### config.mk
export PLATFORM = asap7
export DESIGN_NAME = quant_drain_ctrl
export DESIGN_NICKNAME = d
export VERILOG_FILES = /design/src/rtl/quant_drain_ctrl.sv
export SDC_FILE = /design/constraint.sdc
export NUM_CORES = 1
export LEC_CHECK = 0
export BUFFER_PORTS_ARGS = -buffer_cell BUFx2_ASAP7_75t_R
export CAP_MARGIN = 0
export CORE_AREA = 2 2 16.9 17.1
export CORNER = BC
export DETAILED_ROUTE_END_ITERATION = 6
export DIE_AREA = 0 0 18.9 19.1
export PLACE_DENSITY = 0.71
export SLEW_MARGIN = 20
export SYNTH_ARGS = -nofsm -noshare
export SYNTH_HDL_FRONTEND = slang
export SYNTH_SLANG_ARGS = --single-unit
### constraint.sdc
# times in ps, capacitances in fF
create_clock -name clk -period 540 [get_ports clk]
set_input_delay 27 -clock clk [delete_from_list [all_inputs] [get_ports clk]]
set_output_delay 27 -clock clk [all_outputs]
set_load 2 [all_outputs]
### src/rtl/quant_drain_ctrl.sv
// Drains one captured accumulator vector as a valid/ready stream of
// rounded, shifted and saturated signed elements, one lane per beat.
module quant_drain_ctrl #(
  parameter int N           = 4,
  parameter int DATA_WIDTH  = 8,
  parameter int ACC_WIDTH   = DATA_WIDTH * 2 + $clog2(N),
  parameter int SHIFT_WIDTH = $clog2(ACC_WIDTH)
) (
  input  logic                          clk,
  input  logic                          rst,
  input  logic                          in_valid,
  output logic                          in_ready,
  input  logic [N*ACC_WIDTH-1:0]        in_acc,
  input  logic [SHIFT_WIDTH-1:0]        in_shift,
  output logic signed [DATA_WIDTH-1:0]  out_data,
  output logic                          out_valid,
  input  logic                          out_ready,
  output logic                          out_last,
  output logic                          busy,
  output logic                          done,
  output logic [$clog2(N+1)-1:0]        sat_count
);

  localparam int IDX_W = (N > 1) ? $clog2(N) : 1;
  localparam int CNT_W = $clog2(N + 1);

  localparam logic [1:0] IDLE   = 2'd0;
  localparam logic [1:0] STREAM = 2'd1;
  localparam logic [1:0] DONE   = 2'd2;

  localparam logic [IDX_W-1:0]       LAST_IDX  = IDX_W'(N - 1);
  localparam logic [SHIFT_WIDTH-1:0] SHIFT_MAX = SHIFT_WIDTH'(ACC_WIDTH - 1);

  localparam logic signed [ACC_WIDTH:0] Q_MAX =
    {{(ACC_WIDTH-DATA_WIDTH+2){1'b0}}, {(DATA_WIDTH-1){1'b1}}};
  localparam logic signed [ACC_WIDTH:0] Q_MIN =
    {{(ACC_WIDTH-DATA_WIDTH+2){1'b1}}, {(DATA_WIDTH-1){1'b0}}};

  // Round half toward +inf, arithmetic shift, then saturate; MSB of the
  // result is the saturation flag. One extra bit keeps the rounding add exact.
  function automatic logic [DATA_WIDTH:0] quantize(
    input logic signed [ACC_WIDTH-1:0]  acc,
    input logic        [SHIFT_WIDTH-1:0] s
  );
    logic signed [ACC_WIDTH:0] r;
    logic signed [ACC_WIDTH:0] t;
    logic signed [ACC_WIDTH:0] q;
    r = '0;
    if (s != '0) r = (ACC_WIDTH+1)'(1) << (s - SHIFT_WIDTH'(1));
    t = {acc[ACC_WIDTH-1], acc} + r;
    q = t >>> s;
    if (q > Q_MAX)      quantize = {1'b1, 1'b0, {(DATA_WIDTH-1){1'b1}}};
    else if (q < Q_MIN) quantize = {1'b1, 1'b1, {(DATA_WIDTH-1){1'b0}}};
    else                quantize = {1'b0, q[DATA_WIDTH-1:0]};
  endfunction

  logic [1:0]                   state_q, state_d;
  logic [IDX_W-1:0]             idx_q, idx_d, nxt_idx;
  logic signed [DATA_WIDTH-1:0] out_data_q, out_data_d;
  logic                         out_valid_q, out_valid_d;
  logic                         out_last_q, out_last_d;
  logic [CNT_W-1:0]             sat_count_q, sat_count_d;
  logic [N*ACC_WIDTH-1:0]       acc_q, acc_d;
  logic [SHIFT_WIDTH-1:0]       shift_q, shift_d, shift_clamp;

  logic signed [ACC_WIDTH-1:0]  q_acc;
  logic [SHIFT_WIDTH-1:0]       q_shift;
  logic signed [DATA_WIDTH-1:0] q_data;
  logic                         q_sat;

  assign shift_clamp = (in_shift > SHIFT_MAX) ? SHIFT_MAX : in_shift;
  assign nxt_idx     = (idx_q == LAST_IDX) ? idx_q : idx_q + IDX_W'(1);

  // The single quantizer sees the live inputs while idle and the next
  // captured lane while streaming.
  always_comb begin
    q_acc   = acc_q[nxt_idx*ACC_WIDTH +: ACC_WIDTH];
    q_shift = shift_q;
    if (state_q == IDLE) begin
      q_acc   = in_acc[ACC_WIDTH-1:0];
      q_shift = shift_clamp;
    end
    {q_sat, q_data} = quantize(q_acc, q_shift);
  end

  always_comb begin
    state_d     = state_q;
    idx_d       = idx_q;
    out_data_d  = out_data_q;
    out_valid_d = out_valid_q;
    out_last_d  = out_last_q;
    sat_count_d = sat_count_q;
    acc_d       = acc_q;
    shift_d     = shift_q;
    case (state_q)
      IDLE: begin
        if (in_valid) begin
          acc_d       = in_acc;
          shift_d     = shift_clamp;
          out_data_d  = q_data;
          out_valid_d = 1'b1;
          out_last_d  = (LAST_IDX == '0);
          sat_count_d = CNT_W'(q_sat);
          idx_d       = '0;
          state_d     = STREAM;
        end
      end
      STREAM: begin
        if (out_ready) begin
          if (idx_q == LAST_IDX) begin
            out_valid_d = 1'b0;
            out_last_d  = 1'b0;
            state_d     = DONE;
          end else begin
            idx_d       = nxt_idx;
            out_data_d  = q_data;
            sat_count_d = sat_count_q + CNT_W'(q_sat);
            out_last_d  = (nxt_idx == LAST_IDX);
          end
        end
      end
      DONE:    state_d = IDLE;
      default: state_d = IDLE;
    endcase
  end

  always_ff @(posedge clk) begin
    if (rst) begin
      state_q     <= IDLE;
      idx_q       <= '0;
      out_data_q  <= '0;
      out_valid_q <= 1'b0;
      out_last_q  <= 1'b0;
      sat_count_q <= '0;
    end else begin
      state_q     <= state_d;
      idx_q       <= idx_d;
      out_data_q  <= out_data_d;
      out_valid_q <= out_valid_d;
      out_last_q  <= out_last_d;
      sat_count_q <= sat_count_d;
    end
  end

  // Captured lanes and shift are pure data and need no reset.
  always_ff @(posedge clk) begin
    acc_q   <= acc_d;
    shift_q <= shift_d;
  end

  assign in_ready  = (state_q == IDLE);
  assign busy      = (state_q != IDLE);
  assign done      = (state_q == DONE);
  assign out_data  = out_data_q;
  assign out_valid = out_valid_q;
  assign out_last  = out_last_q;
  assign sat_count = sat_count_q;

endmodule

### Yosys cells after proc, flatten, opt, wreduce, memory -nomap -nowiden

Index checks and enable logic that the tools add are counted.

| word-level totals | value |
|---|---|
| flip-flop bits (word level) | 94 |
| input bits | 81 |
| output and inout port bits | 16 |

| operators by class | value |
|---|---|
| add/sub/neg operators | 4 |
| $mul | 1 |
| order comparisons | 3 |
| equality and inequality tests | 8 |
| shift-type cells | 3 |
| muxes and demuxes | 31 |
| reductions and logical operators | 9 |

Operators with widths:

| kind | count |
|---|---|
| 72-bit by 8-bit indexed part select with 18-bit output | 1 |
| 8-bit 2-to-1 mux | 3 |
| 19-bit adder | 1 |
| 19-bit by 8-bit > comparator with 1-bit output, second input constant | 1 |
| 19-bit by 8-bit < comparator with 1-bit output, second input constant | 1 |
| 19-bit 2-to-1 mux | 1 |
| 1-bit by 5-bit left shift with 19-bit output, first input constant | 1 |
| 19-bit by 5-bit >>> shifter with 19-bit output | 1 |
| 18-bit 2-to-1 mux | 1 |
| 9-bit 2-to-1 mux | 2 |
| 8-bit case mux with 2 select lines | 1 |
| 2-bit 2-to-1 mux | 7 |
| 5-bit 2-to-1 mux | 2 |
| 3-bit 2-to-1 mux | 3 |
| 2-bit inequality test, second input constant | 4 |
| 2-bit case mux with 2 select lines | 2 |
| 4-bit AND reduction | 2 |
| 2-bit == test, second input constant | 3 |
| 2-bit by 4-bit multiplier with 6-bit output, second input constant | 1 |
| 1-bit 2-to-1 mux | 6 |
| 3-bit case mux with 2 select lines | 1 |
| 3-bit AND reduction | 2 |
| 5-bit > comparator, second input constant | 1 |
| 5-bit nonzero test | 1 |
| 8 further kinds | 10 |

### Depth between registers and ports, before layout

Gate-level depths: netlist of the first run.

| logic depth | value |
|---|---|
| depth after elaboration | 15 |
| gate-level depth with buffers | 24 |
| gate-level depth less buffers | 21 |

### Worst setup path before layout of the first run

No wires, ideal clock.

| path | value |
|---|---|
| path type | reg2reg |
| start point | register state_q[0] |
| end point | register sat_count_q[1], in the netlist sat_count[1] |
| setup time | 15.4 ps |
| data arrival time | 547.4 ps |
| slack | -22.7 ps |
| cell stages (with the launch flop) | 25 |
| buffers on the path | 3 |
| period minus slack after synthesis | 562.7 ps |
| path through | DFFHQNx1 NAND2x2 INVx2 BUFx6f AOI221x1 BUFx6f AND2x4 AND2x2 FAx1 INVx1 OA211x2 AO32x1 OA31x2 AO221x1 AO32x1 BUFx3 OR4x1 OA211x2 AND2x2 AO22x1 AO31x2 OA211x2 AOI22x1 AND5x1 AO221x1 |

| between the ends | value |
|---|---|
| longest elaborated chain between the ends | 14 |

Ends and longest elaborated chain:

| element | RTL line | source |
|---|---|---|
| from (decl) | 57 | `logic [1:0] state_q, state_d;` |
| from (signal assigned) | 136 | `state_q <= state_d;` |
| 2-bit logical NOT | 79, 95 |  |
| 5-bit 2-to-1 mux | 79 | `if (state_q == IDLE) begin` |
| 5-bit by 1-bit subtractor with 5-bit output | 49 | `if (s != '0) r = (ACC_WIDTH+1)'(1) << (s - SHIFT_WIDTH'(1));` |
| 1-bit by 5-bit left shift with 19-bit output | 49 |  |
| 19-bit 2-to-1 mux | 49 |  |
| 19-bit adder | 50 | `t = {acc[ACC_WIDTH-1], acc} + r;` |
| 19-bit by 5-bit >>> shifter with 19-bit output | 51 | `q = t >>> s;` |
| 19-bit by 8-bit < comparator with 1-bit output | 53 | `else if (q < Q_MIN) quantize = {1'b1, 1'b1, {(DATA_WIDTH-1){1'b0}}};` |
| 9-bit 2-to-1 mux | 53 |  |
| 9-bit 2-to-1 mux | 52 | `if (q > Q_MAX) quantize = {1'b1, 1'b0, {(DATA_WIDTH-1){1'b1}}};` |
| 3-bit by 1-bit adder with 3-bit output | 117 | `sat_count_d = sat_count_q + CNT_W'(q_sat);` |
| 3-bit 2-to-1 mux | 110 | `if (idx_q == LAST_IDX) begin` |
| 3-bit 2-to-1 mux | 109 | `if (out_ready) begin` |
| 3-bit case mux with 2 select lines | 95 | `case (state_q)` |
| to (signal assigned) | 141 | `sat_count_q <= sat_count_d;` |
| to (decl) | 62 | `logic [CNT_W-1:0] sat_count_q, sat_count_d;` |

Parallel ways exist; a longest one is shown, timed or not. The select of a mux whose other input is x is not followed.
A chain may end at the register's enable or synchronous reset.

### Worst setup path after layout of the first run

| path | value |
|---|---|
| start point | register state_q[1] |
| end point | register sat_count_q[1], in the netlist sat_count[1] |

Same word-level chain as after synthesis.

==> results, run 1 <==
- Measured against its own limit, the worst slew margin works out to -7.951%.
- The required time of the worst setup path is ~580 ps.
- The share of the Yosys chip area taken by registers is 20.78%.
- Clock tree synthesis inserted a total of 9 buffers.
- The TritonCTS clock tree is done.
- The post-layout net count is 1174.
- The number of distinct library cells after synthesis is between 40 and 50.
- On the final layout, the worst clock skew is between 4 and 5 ps.
- The core outline area is about 220 um2.
- Counting every instance in the synthesized netlist gives between 900 and 1000.
- The internal power consumption is 0.0005810 W.
- The maximum number of pins on one net before global-route repair is approximately 110.
- No sink is reached through more buffers than the 2 on the longest clock path.
- Net switching is a little under two fifths of the power.
- For this run, the number of Yosys warnings is 1.
- Of all nets on the critical path, the largest fanout is 15.
- The last weighted congestion value of the routability-driven placer is approximately 0.56.
- Broken down by cell family, the worst path's largest delay share belongs to compound AO/OA/AOI/OAI gates.
- The number of global-route vias before repair is around 8300.
- The run finished, with violations left.
- The clock insertion delay at the later pin of the skew report is just over 50 ps.
- The CTS sink count is 76.
- The die covers about 360 um2.
- The register share of total power is 29.3%.
- For this design the static power due to leakage is 81.52 nW.
- The effective utilization at floorplan is 48.53%.
- The floorplan has 55 rows.
- The number of H-tree levels is 3.
- From bottom edge to top edge, the die measures 19.10 um.
- For this design, the slowest cell found on the critical path is DFFHQNx2_ASAP7_75t_R.
- The wire-length estimate of the detail-placed layout is ~2100 um.
- The startpoint type of the worst setup path is a flip-flop.
- The number of detailed-route iterations in the first pass is 4.
- The worst-case hold slack is around 2.7 ps.
- After detailed routing, the wire length on M2 is 1055 um.
- The number of slew-limit violations in the final report is 36.
- For the worst setup path, the data arrival time is 570 ps.
- The critical path goes through BUFx6f -> AO21x1 -> OA31x2 -> AND2x2 -> AND3x1 -> FAx1 -> INVx1 -> OA211x2 -> AO32x1 -> OA31x2 -> AO221x1 -> AO32x2 -> BUFx3 -> OAI21x1 -> AND4x1 -> AO21x1 -> AOI221x1 -> AND3x1 -> OA211x2 -> AOI22x1 -> AND5x1 -> AO221x1.
- Of all flip-flops after synthesis, the portion carrying an async set or reset was 0%.
- The share of total power dissipated in combinational logic is between 50% and 60%.
- The checks that failed: slew limit.
- In the global route stage, overall resource usage came out at 8.927%.
- The final wirelength is roughly 2800 um.
- At the end of the flow the core is filled with cells to 57.17%.
- The number of I/O pins is 97.
- The DRC violations left is 0.
- The synthesis-to-finish area growth is 17.80%.
- The port buffer count is 96.
- The area of the mapped netlist is between 100 and 150 um2.
- The switching component of the power is about 0.00036 W.
- The measured slew at the worst slew-check pin is between 300 and 400 ps.
- Setup repair after global routing left no endpoint under its margin.
- Buffers added to address setup during post-CTS repair amount to 0.
- Across the VDD grid, the largest voltage drop is around 2300 uV.
- After detailed routing, the M3 layer carries 1338 um of wire.
- The detailed router's first-iteration violation count is slightly below 300.
- The width of the chip is approximately 19 um.
- Summed over all layers, the global routing overflow is 0.
- The share of layout cells above drive strength 1 is a little under half.
- Counting flops and latches in the post-synthesis netlist gives between 70 and 80.
- STA classifies the critical path endpoint as a flip-flop.
- In the detailed route, the total length drawn on M4 is 302 um.
- The routed design could run at a clock period as short as between 500 and 600 ps.
- The most used flip-flop cell after synthesis is DFFHQNx1_ASAP7_75t_R.
- The CTS clock-pin slew for the worst setup and hold paths is 21 ps.
- The type of the worst setup path is flip-flop to flip-flop.
- The residual antenna-violating net count after detailed routing is 0.
- The routed length per placed instance is ~2.3 um.
- Max-cap violations in this run came to 0.
- The average via count per standard cell is ~7.7.
- The maximum achievable frequency is 1892 MHz.
- The global-route wire length before repair is 4273 um.
- The class of the tightest hold or removal check is input pin to flip-flop.
- The number of buffers and inverters on the critical path is 3.
- Of the available clock period, the critical path in the final layout requires 97.85%.
- Across all layers, the routed design uses ~9300 vias.
- The worst stage delay on the critical path is between 50 and 60 ps.
- Dividing total power by cell area gives a power density of between 7000 and 8000 nW/um2.
- The number of nets in the synthesized netlist is between 900 and 1000.
- The proportion of power drawn by the clock network is between 10% and 20%.
- The count of endpoints failing hold in the final timing report is 0.
- The tree is rooted in a BUFx4_ASAP7_75t_R.
- After synthesis, the mean cell area works out to between 0.1 and 0.15 um2.
- The number of antenna diodes in the final layout is 0.
- The final count of negative-setup-slack endpoints is 0.
[worst register-to-register path: cells and delay by family (launching register included)]
family | cells | stage delay [ps]
AO/OA/AOI/OAI | 13 | 286
buffers and inverters | 3 | 54
adder cells (fa/ha/maj) | 1 | 20
flip-flops | 1 | 54
AND/OR/NAND/NOR | 5 | 108
[sequential cells by signal (all words and copies together), names as in the netlist]
signal,cells
shift_q,5
sat_count,3
out_data,8
idx_q,2
acc_q,54
out_valid,1
out_last,1
state_q,2
[cells in the mapped netlist (23+ instances only)]
master	instances	area, um2
AND3x1_ASAP7_75t_R	39	3.412
OA21x2_ASAP7_75t_R	45	4.593
OR3x1_ASAP7_75t_R	30	2.624
AND2x2_ASAP7_75t_R	65	5.686
NOR2x1_ASAP7_75t_R	73	6.386
DFFHQNx1_ASAP7_75t_R	76	22.16
INVx1_ASAP7_75t_R	51	2.231
OR2x2_ASAP7_75t_R	29	2.537
AO32x1_ASAP7_75t_R	23	2.683
OA211x2_ASAP7_75t_R	46	5.365
BUFx2_ASAP7_75t_R	48	3.499
XNOR2x2_ASAP7_75t_R	25	4.010
AND4x1_ASAP7_75t_R	24	2.449
OAI21x1_ASAP7_75t_R	26	3.033
AO21x1_ASAP7_75t_R	108	9.448
NAND2x1_ASAP7_75t_R	41	3.587
[power groups by stage]
stage	Clock, W	Combinational [W]	Sequential, W
6_report	0.000180	0.000486	0.000276
5_1_grt	0.000187	0.000503	0.000278
4_1_cts	0.000180	0.000480	0.000276
3_5_place_dp	0	0.000463	0.000284
3_3_place_gp	0	0.000462	0.000283
2_1_floorplan	0	0.000402	0.000280
[worst paths after layout]
check                     startpoint  slack (ps)  cells past startpoint                        end
max          state_q[1]$_SDFFE_PP0P_          12                     22  sat_count[1]$_SDFFE_PP0P_
min                              rst           3                      3     out_valid$_SDFFE_PP0P_
max reg2reg  state_q[1]$_SDFFE_PP0P_          12                     22  sat_count[1]$_SDFFE_PP0P_
min reg2reg     shift_q[1]$_DFFE_PP_          42                      1       shift_q[1]$_DFFE_PP_
[per-stage QoR]
stage	instances	power [W]	TNS, ps	cell area (um2)	worst slack, ps
2_1_floorplan	910	0.0006825	-59.94	106.7	-17.75
3_3_place_gp	1090	0.0007455	0	115.6	14.76
3_5_place_dp	1090	0.0007469	0	115.6	9.394
4_1_cts	1207	0.0009359	0	125.6	12.05
5_1_grt	1207	0.0009669	0	125.6	0.4085
6_report	1207	0.0009417	0	125.6	11.59
[final cells by class]
| class | count | area [um2] |
|---|---|---|
| fillers | 1115 | 94.11 |
| multi-input cells | 712 | 76.66 |
| flip-flops and latches | 76 | 22.19 |
| repair buffers | 241 | 18.68 |
| well taps | 110 | 3.208 |
| inverters | 52 | 2.289 |
| clock buffers | 11 | 1.589 |
| clock inverters | 5 | 0.9914 |
[layer usage]
layer  GRT usage (%)  vias to the layer above  part of all wire (%)
M1                 -                     3686                     -
M2             19.98                     5059                    38
M3             18.36                      545                    49
M4             3.175                       58                    11
M5             1.583                        0                   2.2
M6                 0                        0                     0
M7                 0                        -                     0
[placed cells by master (no fill, tap or decap), types with 24 or more instances in the layout]
cell                  Yosys  routed
XNOR2x2_ASAP7_75t_R      25      25
NAND2x1_ASAP7_75t_R      41      41
NOR2x1_ASAP7_75t_R       73      73
BUFx2_ASAP7_75t_R        48     197
AND2x2_ASAP7_75t_R       65      64
OAI21x1_ASAP7_75t_R      26      26
OA21x2_ASAP7_75t_R       45      45
AND3x1_ASAP7_75t_R       39      38
DFFHQNx1_ASAP7_75t_R     76      74
AND4x1_ASAP7_75t_R       24      24
OA211x2_ASAP7_75t_R      46      46
OR3x1_ASAP7_75t_R        30      30
OR2x2_ASAP7_75t_R        29      29
AO21x1_ASAP7_75t_R      108     107
INVx1_ASAP7_75t_R        51      51
BUFx3_ASAP7_75t_R        17      36
[kinds of logic after synthesis]
kind of cell	count (synthesis)	share of synthesized area, %
adder cells (fa/ha/maj)	2	0.3145
AO/OA/AOI/OAI	344	38.04
buffers and inverters	122	7.425
XOR/XNOR	30	4.513
flip-flops	76	20.78
AND/OR/NAND/NOR	336	28.92
[repair_timing]
item / in CTS / in global routing
resized for setup: 0 / 2
endpoints found under the setup margin: 0 / 1
hold endpoints to repair: 58 / 0
hold buffers: 101 / 0
Note: power is estimated with default switching activity, not from simulation.
==> run 2, diff against run 1 <==
BUFFER_PORTS_ARGS = unset   (was -buffer_cell BUFx2_ASAP7_75t_R)
DONT_BUFFER_PORTS = 1   (was unset)
PLACE_DENSITY = 0.66   (was 0.71)
clock period = 644 ps   (was 540 ps; I/O delays follow)
==> run 2 against run 1 <==
The run now ends clean. Total power is 21% lower. Worst hold slack better by 0.65 ps. Critical path depth is 4 lower. Design area is 7.8% lower. Combinational power is 20% lower. Count of clock-buffer cells in the layout is 2 lower. First-iteration DRC count is 11% lower. Setup slack better by 51 ps. Die area stayed put.
==> results, run 2 (synthesized netlist as in run 1, its figures left out) <==
- The signal arrival time at the worst endpoint was 624 ps (+54 ps).
- The sum of negative setup slack came to 0 ps (unchanged).
- The CTS clock-pin slew for the worst setup and hold paths is 22 ps (about the same).
- The number of buffers between clock root and the deepest sink came to 2 (unchanged).
- The effective utilization at floorplan came to 48.53% (unchanged).
- The number of max-capacitance violations reported was 0 (unchanged).
- The post-layout net count is 1060 (-9.7%).
- The placed instance area is 105.6 um2 (-8.7%).
- The most critical setup path has its endpoint at sat_count[1]$_SDFFE_PP0P_.
- The width of the chip is 18.90 um (unchanged).
- The total via count in the routed design was 8924 (-4.5%).
- The die span in y is 19.10 um (unchanged).
- The flip-flop count of the largest register, all copies and words added came to 54 (unchanged).
- The critical register-to-register path startpoint is state_q[0]$_SDFFE_PP0P_.
- The setup slack on the worst flop-to-flop path is 63 ps (+51 ps).
- The last weighted congestion value of the routability-driven placer is 0.6112 (+8.5%).
- The depth of the worst register-to-register path is 18 (-18%).
- The number of hold buffers added after CTS is 111 (+9.9%).
- The nature of the critical path endpoint is a flip-flop.
- The proportion of power drawn by the clock network was 16.3% (-2.8 points).
- The count of endpoints failing hold in the final timing report was 0 (unchanged).
- The post-route clock skew came to 3.611 ps (-0.4300 ps).
- The synthesis-to-finish area growth is 8.614%.
- The final count of negative-setup-slack endpoints came to 0 (unchanged).
- The clock buffer count from CTS came to 9 (unchanged).
- The leading cell type in the layout, fill and taps excluded is BUFx2_ASAP7_75t_R.
- The detailed router's first-iteration violation count is 265 (-11%).
- The combinational group share of total power is 52.7% (+1.1 points).
- The measured slew at the worst slew-check pin is 181.1 ps (-164.4 ps).
- TritonCTS built the clock tree.
- The die area is 361.0 um2 (unchanged).
- The final wirelength is 2767 um (+0.33%).
- The max-slew headroom at the worst pin is 43.41% (+51 points).
- The number of detailed-route iterations in the first pass is 4 (unchanged).
- The register share of total power is 31.0% (+1.7 points).
- The timing startpoint of the critical path is state_q[0]$_SDFFE_PP0P_.
- The remaining global-route overflow is 0 (unchanged).
- Setup repair after global routing left no endpoint under its margin.
- The routed length per placed instance is 2.532 um (+11%).
- The leakage power is 73.33 nW (-10%).
- The flow ran to the end, and the final reports show no timing, DRC or antenna violations.
- The maximum fanout along the worst path came to 46 (+31).
- The worst ir drop on vdd is 1760 uV (-25%).
- The DRC violations left is 0 (unchanged).
- The switching component of the power is 0.0002987 W (-17%).
- The average via count per standard cell came to 8.165 (+5.4%).
- The share of layout cells above drive strength 1 was 40.69% (-6.6 points).
- The CTS sink count came to 76 (unchanged).
- The port buffer count is 0 (-100%).
- The internal power consumption was 0.0004440 W (-24%).
- The proportion of total power due to net switching is 40.21% (+1.9 points).
- The tree is rooted in a BUFx4_ASAP7_75t_R.
- The post-CTS resize count is 0 (unchanged).
- The power density over cell area is 6414 nW/um2 (-14%).
- The maximum achievable frequency was 1721 MHz (-9.1%).
- The number of global-route vias before repair was 7914 (-5.0%).
- The total routing usage reported by global routing is 8.991% (+0.064 points).
- In this run the worst hold path is classified as input pin to flip-flop.
- The post-DP HPWL is 2040 um (-2.3%).
- The ratio of final minimum period to clock period is 90.24% (-7.6 points).
- The final antenna diode count is 0 (unchanged).
- The cell area after layout is 115.8 um2 (-7.8%).
- The residual antenna-violating net count after detailed routing is 0 (unchanged).
- The core outline area is 219.7 um2 (unchanged).
- STA classifies the critical path startpoint as a flip-flop.
- In the layout the commonest cells are BUFx2_ASAP7_75t_R (112), AO21x1_ASAP7_75t_R (108), DFFHQNx1_ASAP7_75t_R (76), NOR2x1_ASAP7_75t_R (73), AND2x2_ASAP7_75t_R (65).
- By startpoint and endpoint, the worst setup path is classified as flip-flop to flip-flop.
- The number of slew-limit violations in the final report came to 0 (-100%).
- The count of standard-cell rows was 55 (unchanged).
- The number of H-tree levels is 3 (unchanged).
- The register with the most flip-flops is acc_q.
- The time the worst path needs with I/O delays and setup is 581.2 ps (+52.74 ps).
- The global-route wire length before repair is 4237 um (-0.84%).
- The maximum number of pins on one net before global-route repair came to 67 (-38%).
- The clock insertion delay at the later pin of the skew report came to 51 ps (about the same).
- The required time of the worst setup path is 687 ps (+105 ps).
- The buffers inserted during post-CTS setup optimization is 0 (unchanged).
- The endpoint of the lowest-slack register-to-register path is sat_count[1]$_SDFFE_PP0P_.
- The number of I/O pins is 97 (unchanged).
[run 2: power by group through the flow]
stage          sequential [W]  clock (W)  combinational, W
2_1_floorplan        0.000235          0          0.000336
5_1_grt              0.000232   0.000127          0.000406
6_report             0.000231   0.000121          0.000391
3_5_place_dp         0.000237          0          0.000360
4_1_cts              0.000231   0.000121          0.000387
3_3_place_gp         0.000237          0          0.000360
[run 2: worst max-delay path, cell delays in order, from the launching register on]
cell and delay, ps:
DFFHQNx1_ASAP7_75t_R 47, BUFx3_ASAP7_75t_R 32, AND3x1_ASAP7_75t_R 28, AO221x1_ASAP7_75t_R 22, BUFx3_ASAP7_75t_R 40, NAND2x1_ASAP7_75t_R 38
OR3x1_ASAP7_75t_R 36, AOI21x1_ASAP7_75t_R 18, AND4x1_ASAP7_75t_R 37, OA21x2_ASAP7_75t_R 30, OAI21x1_ASAP7_75t_R 33, OA211x2_ASAP7_75t_R 36
OR2x2_ASAP7_75t_R 19, OA211x2_ASAP7_75t_R 26, AO32x1_ASAP7_75t_R 21, AO21x1_ASAP7_75t_R 21, AOI22x1_ASAP7_75t_R 17, AND5x1_ASAP7_75t_R 32
AO221x1_ASAP7_75t_R 16
[run 2: per-stage QoR]
stage / setup slack (ps) / hold WS (ps) / total power [W] / instances / utilization, %
2_1_floorplan: 81.29 / 35.78 / 0.0005714 / 910 / -
3_3_place_gp: 74.13 / 29.22 / 0.0005974 / 965 / 48.06
3_5_place_dp: 68.32 / 29.20 / 0.0005975 / 965 / 48.06
4_1_cts: 69.30 / 0.9070 / 0.0007392 / 1092 / 52.67
5_1_grt: 47.70 / 0.3461 / 0.0007655 / 1093 / 52.71
6_report: 62.85 / 3.310 / 0.0007428 / 1093 / 52.71
[run 2: area by class of cell]
type,instances,area [um2]
Fill cell,1173,103.9
Multi-Input combinational cell,712,76.56
Sequential cell,76,22.16
Timing Repair Buffer,127,9.535
Tap cell,110,3.208
Inverter,52,2.289
Clock inverter,7,1.137
Clock buffer,9,0.9185
[run 2: how the worst min path moves through the flow]
stage           startpoint                       to  cells past startpoint
2_1_floorplan   in_acc[70]      acc_q[70]$_DFFE_PP_                      1
3_3_place_gp           rst  state_q[0]$_SDFFE_PP0P_                      1
3_5_place_dp           rst  state_q[0]$_SDFFE_PP0P_                      1
4_1_cts        in_shift[4]     shift_q[3]$_DFFE_PP_                      3
5_1_grt         in_acc[41]      acc_q[41]$_DFFE_PP_                      3
6_report        in_acc[41]      acc_q[41]$_DFFE_PP_                      3
[run 2: layer usage]
metal | up-vias | wire [um] | GRT usage [%]
M4 | 69 | 341 | 3.942
M3 | 614 | 1316 | 17.98
M2 | 4780 | 1024 | 19.84
M7 | - | 0 | 0
M1 | 3458 | - | -
M6 | 0 | 1 | 0
M5 | 3 | 83 | 1.848
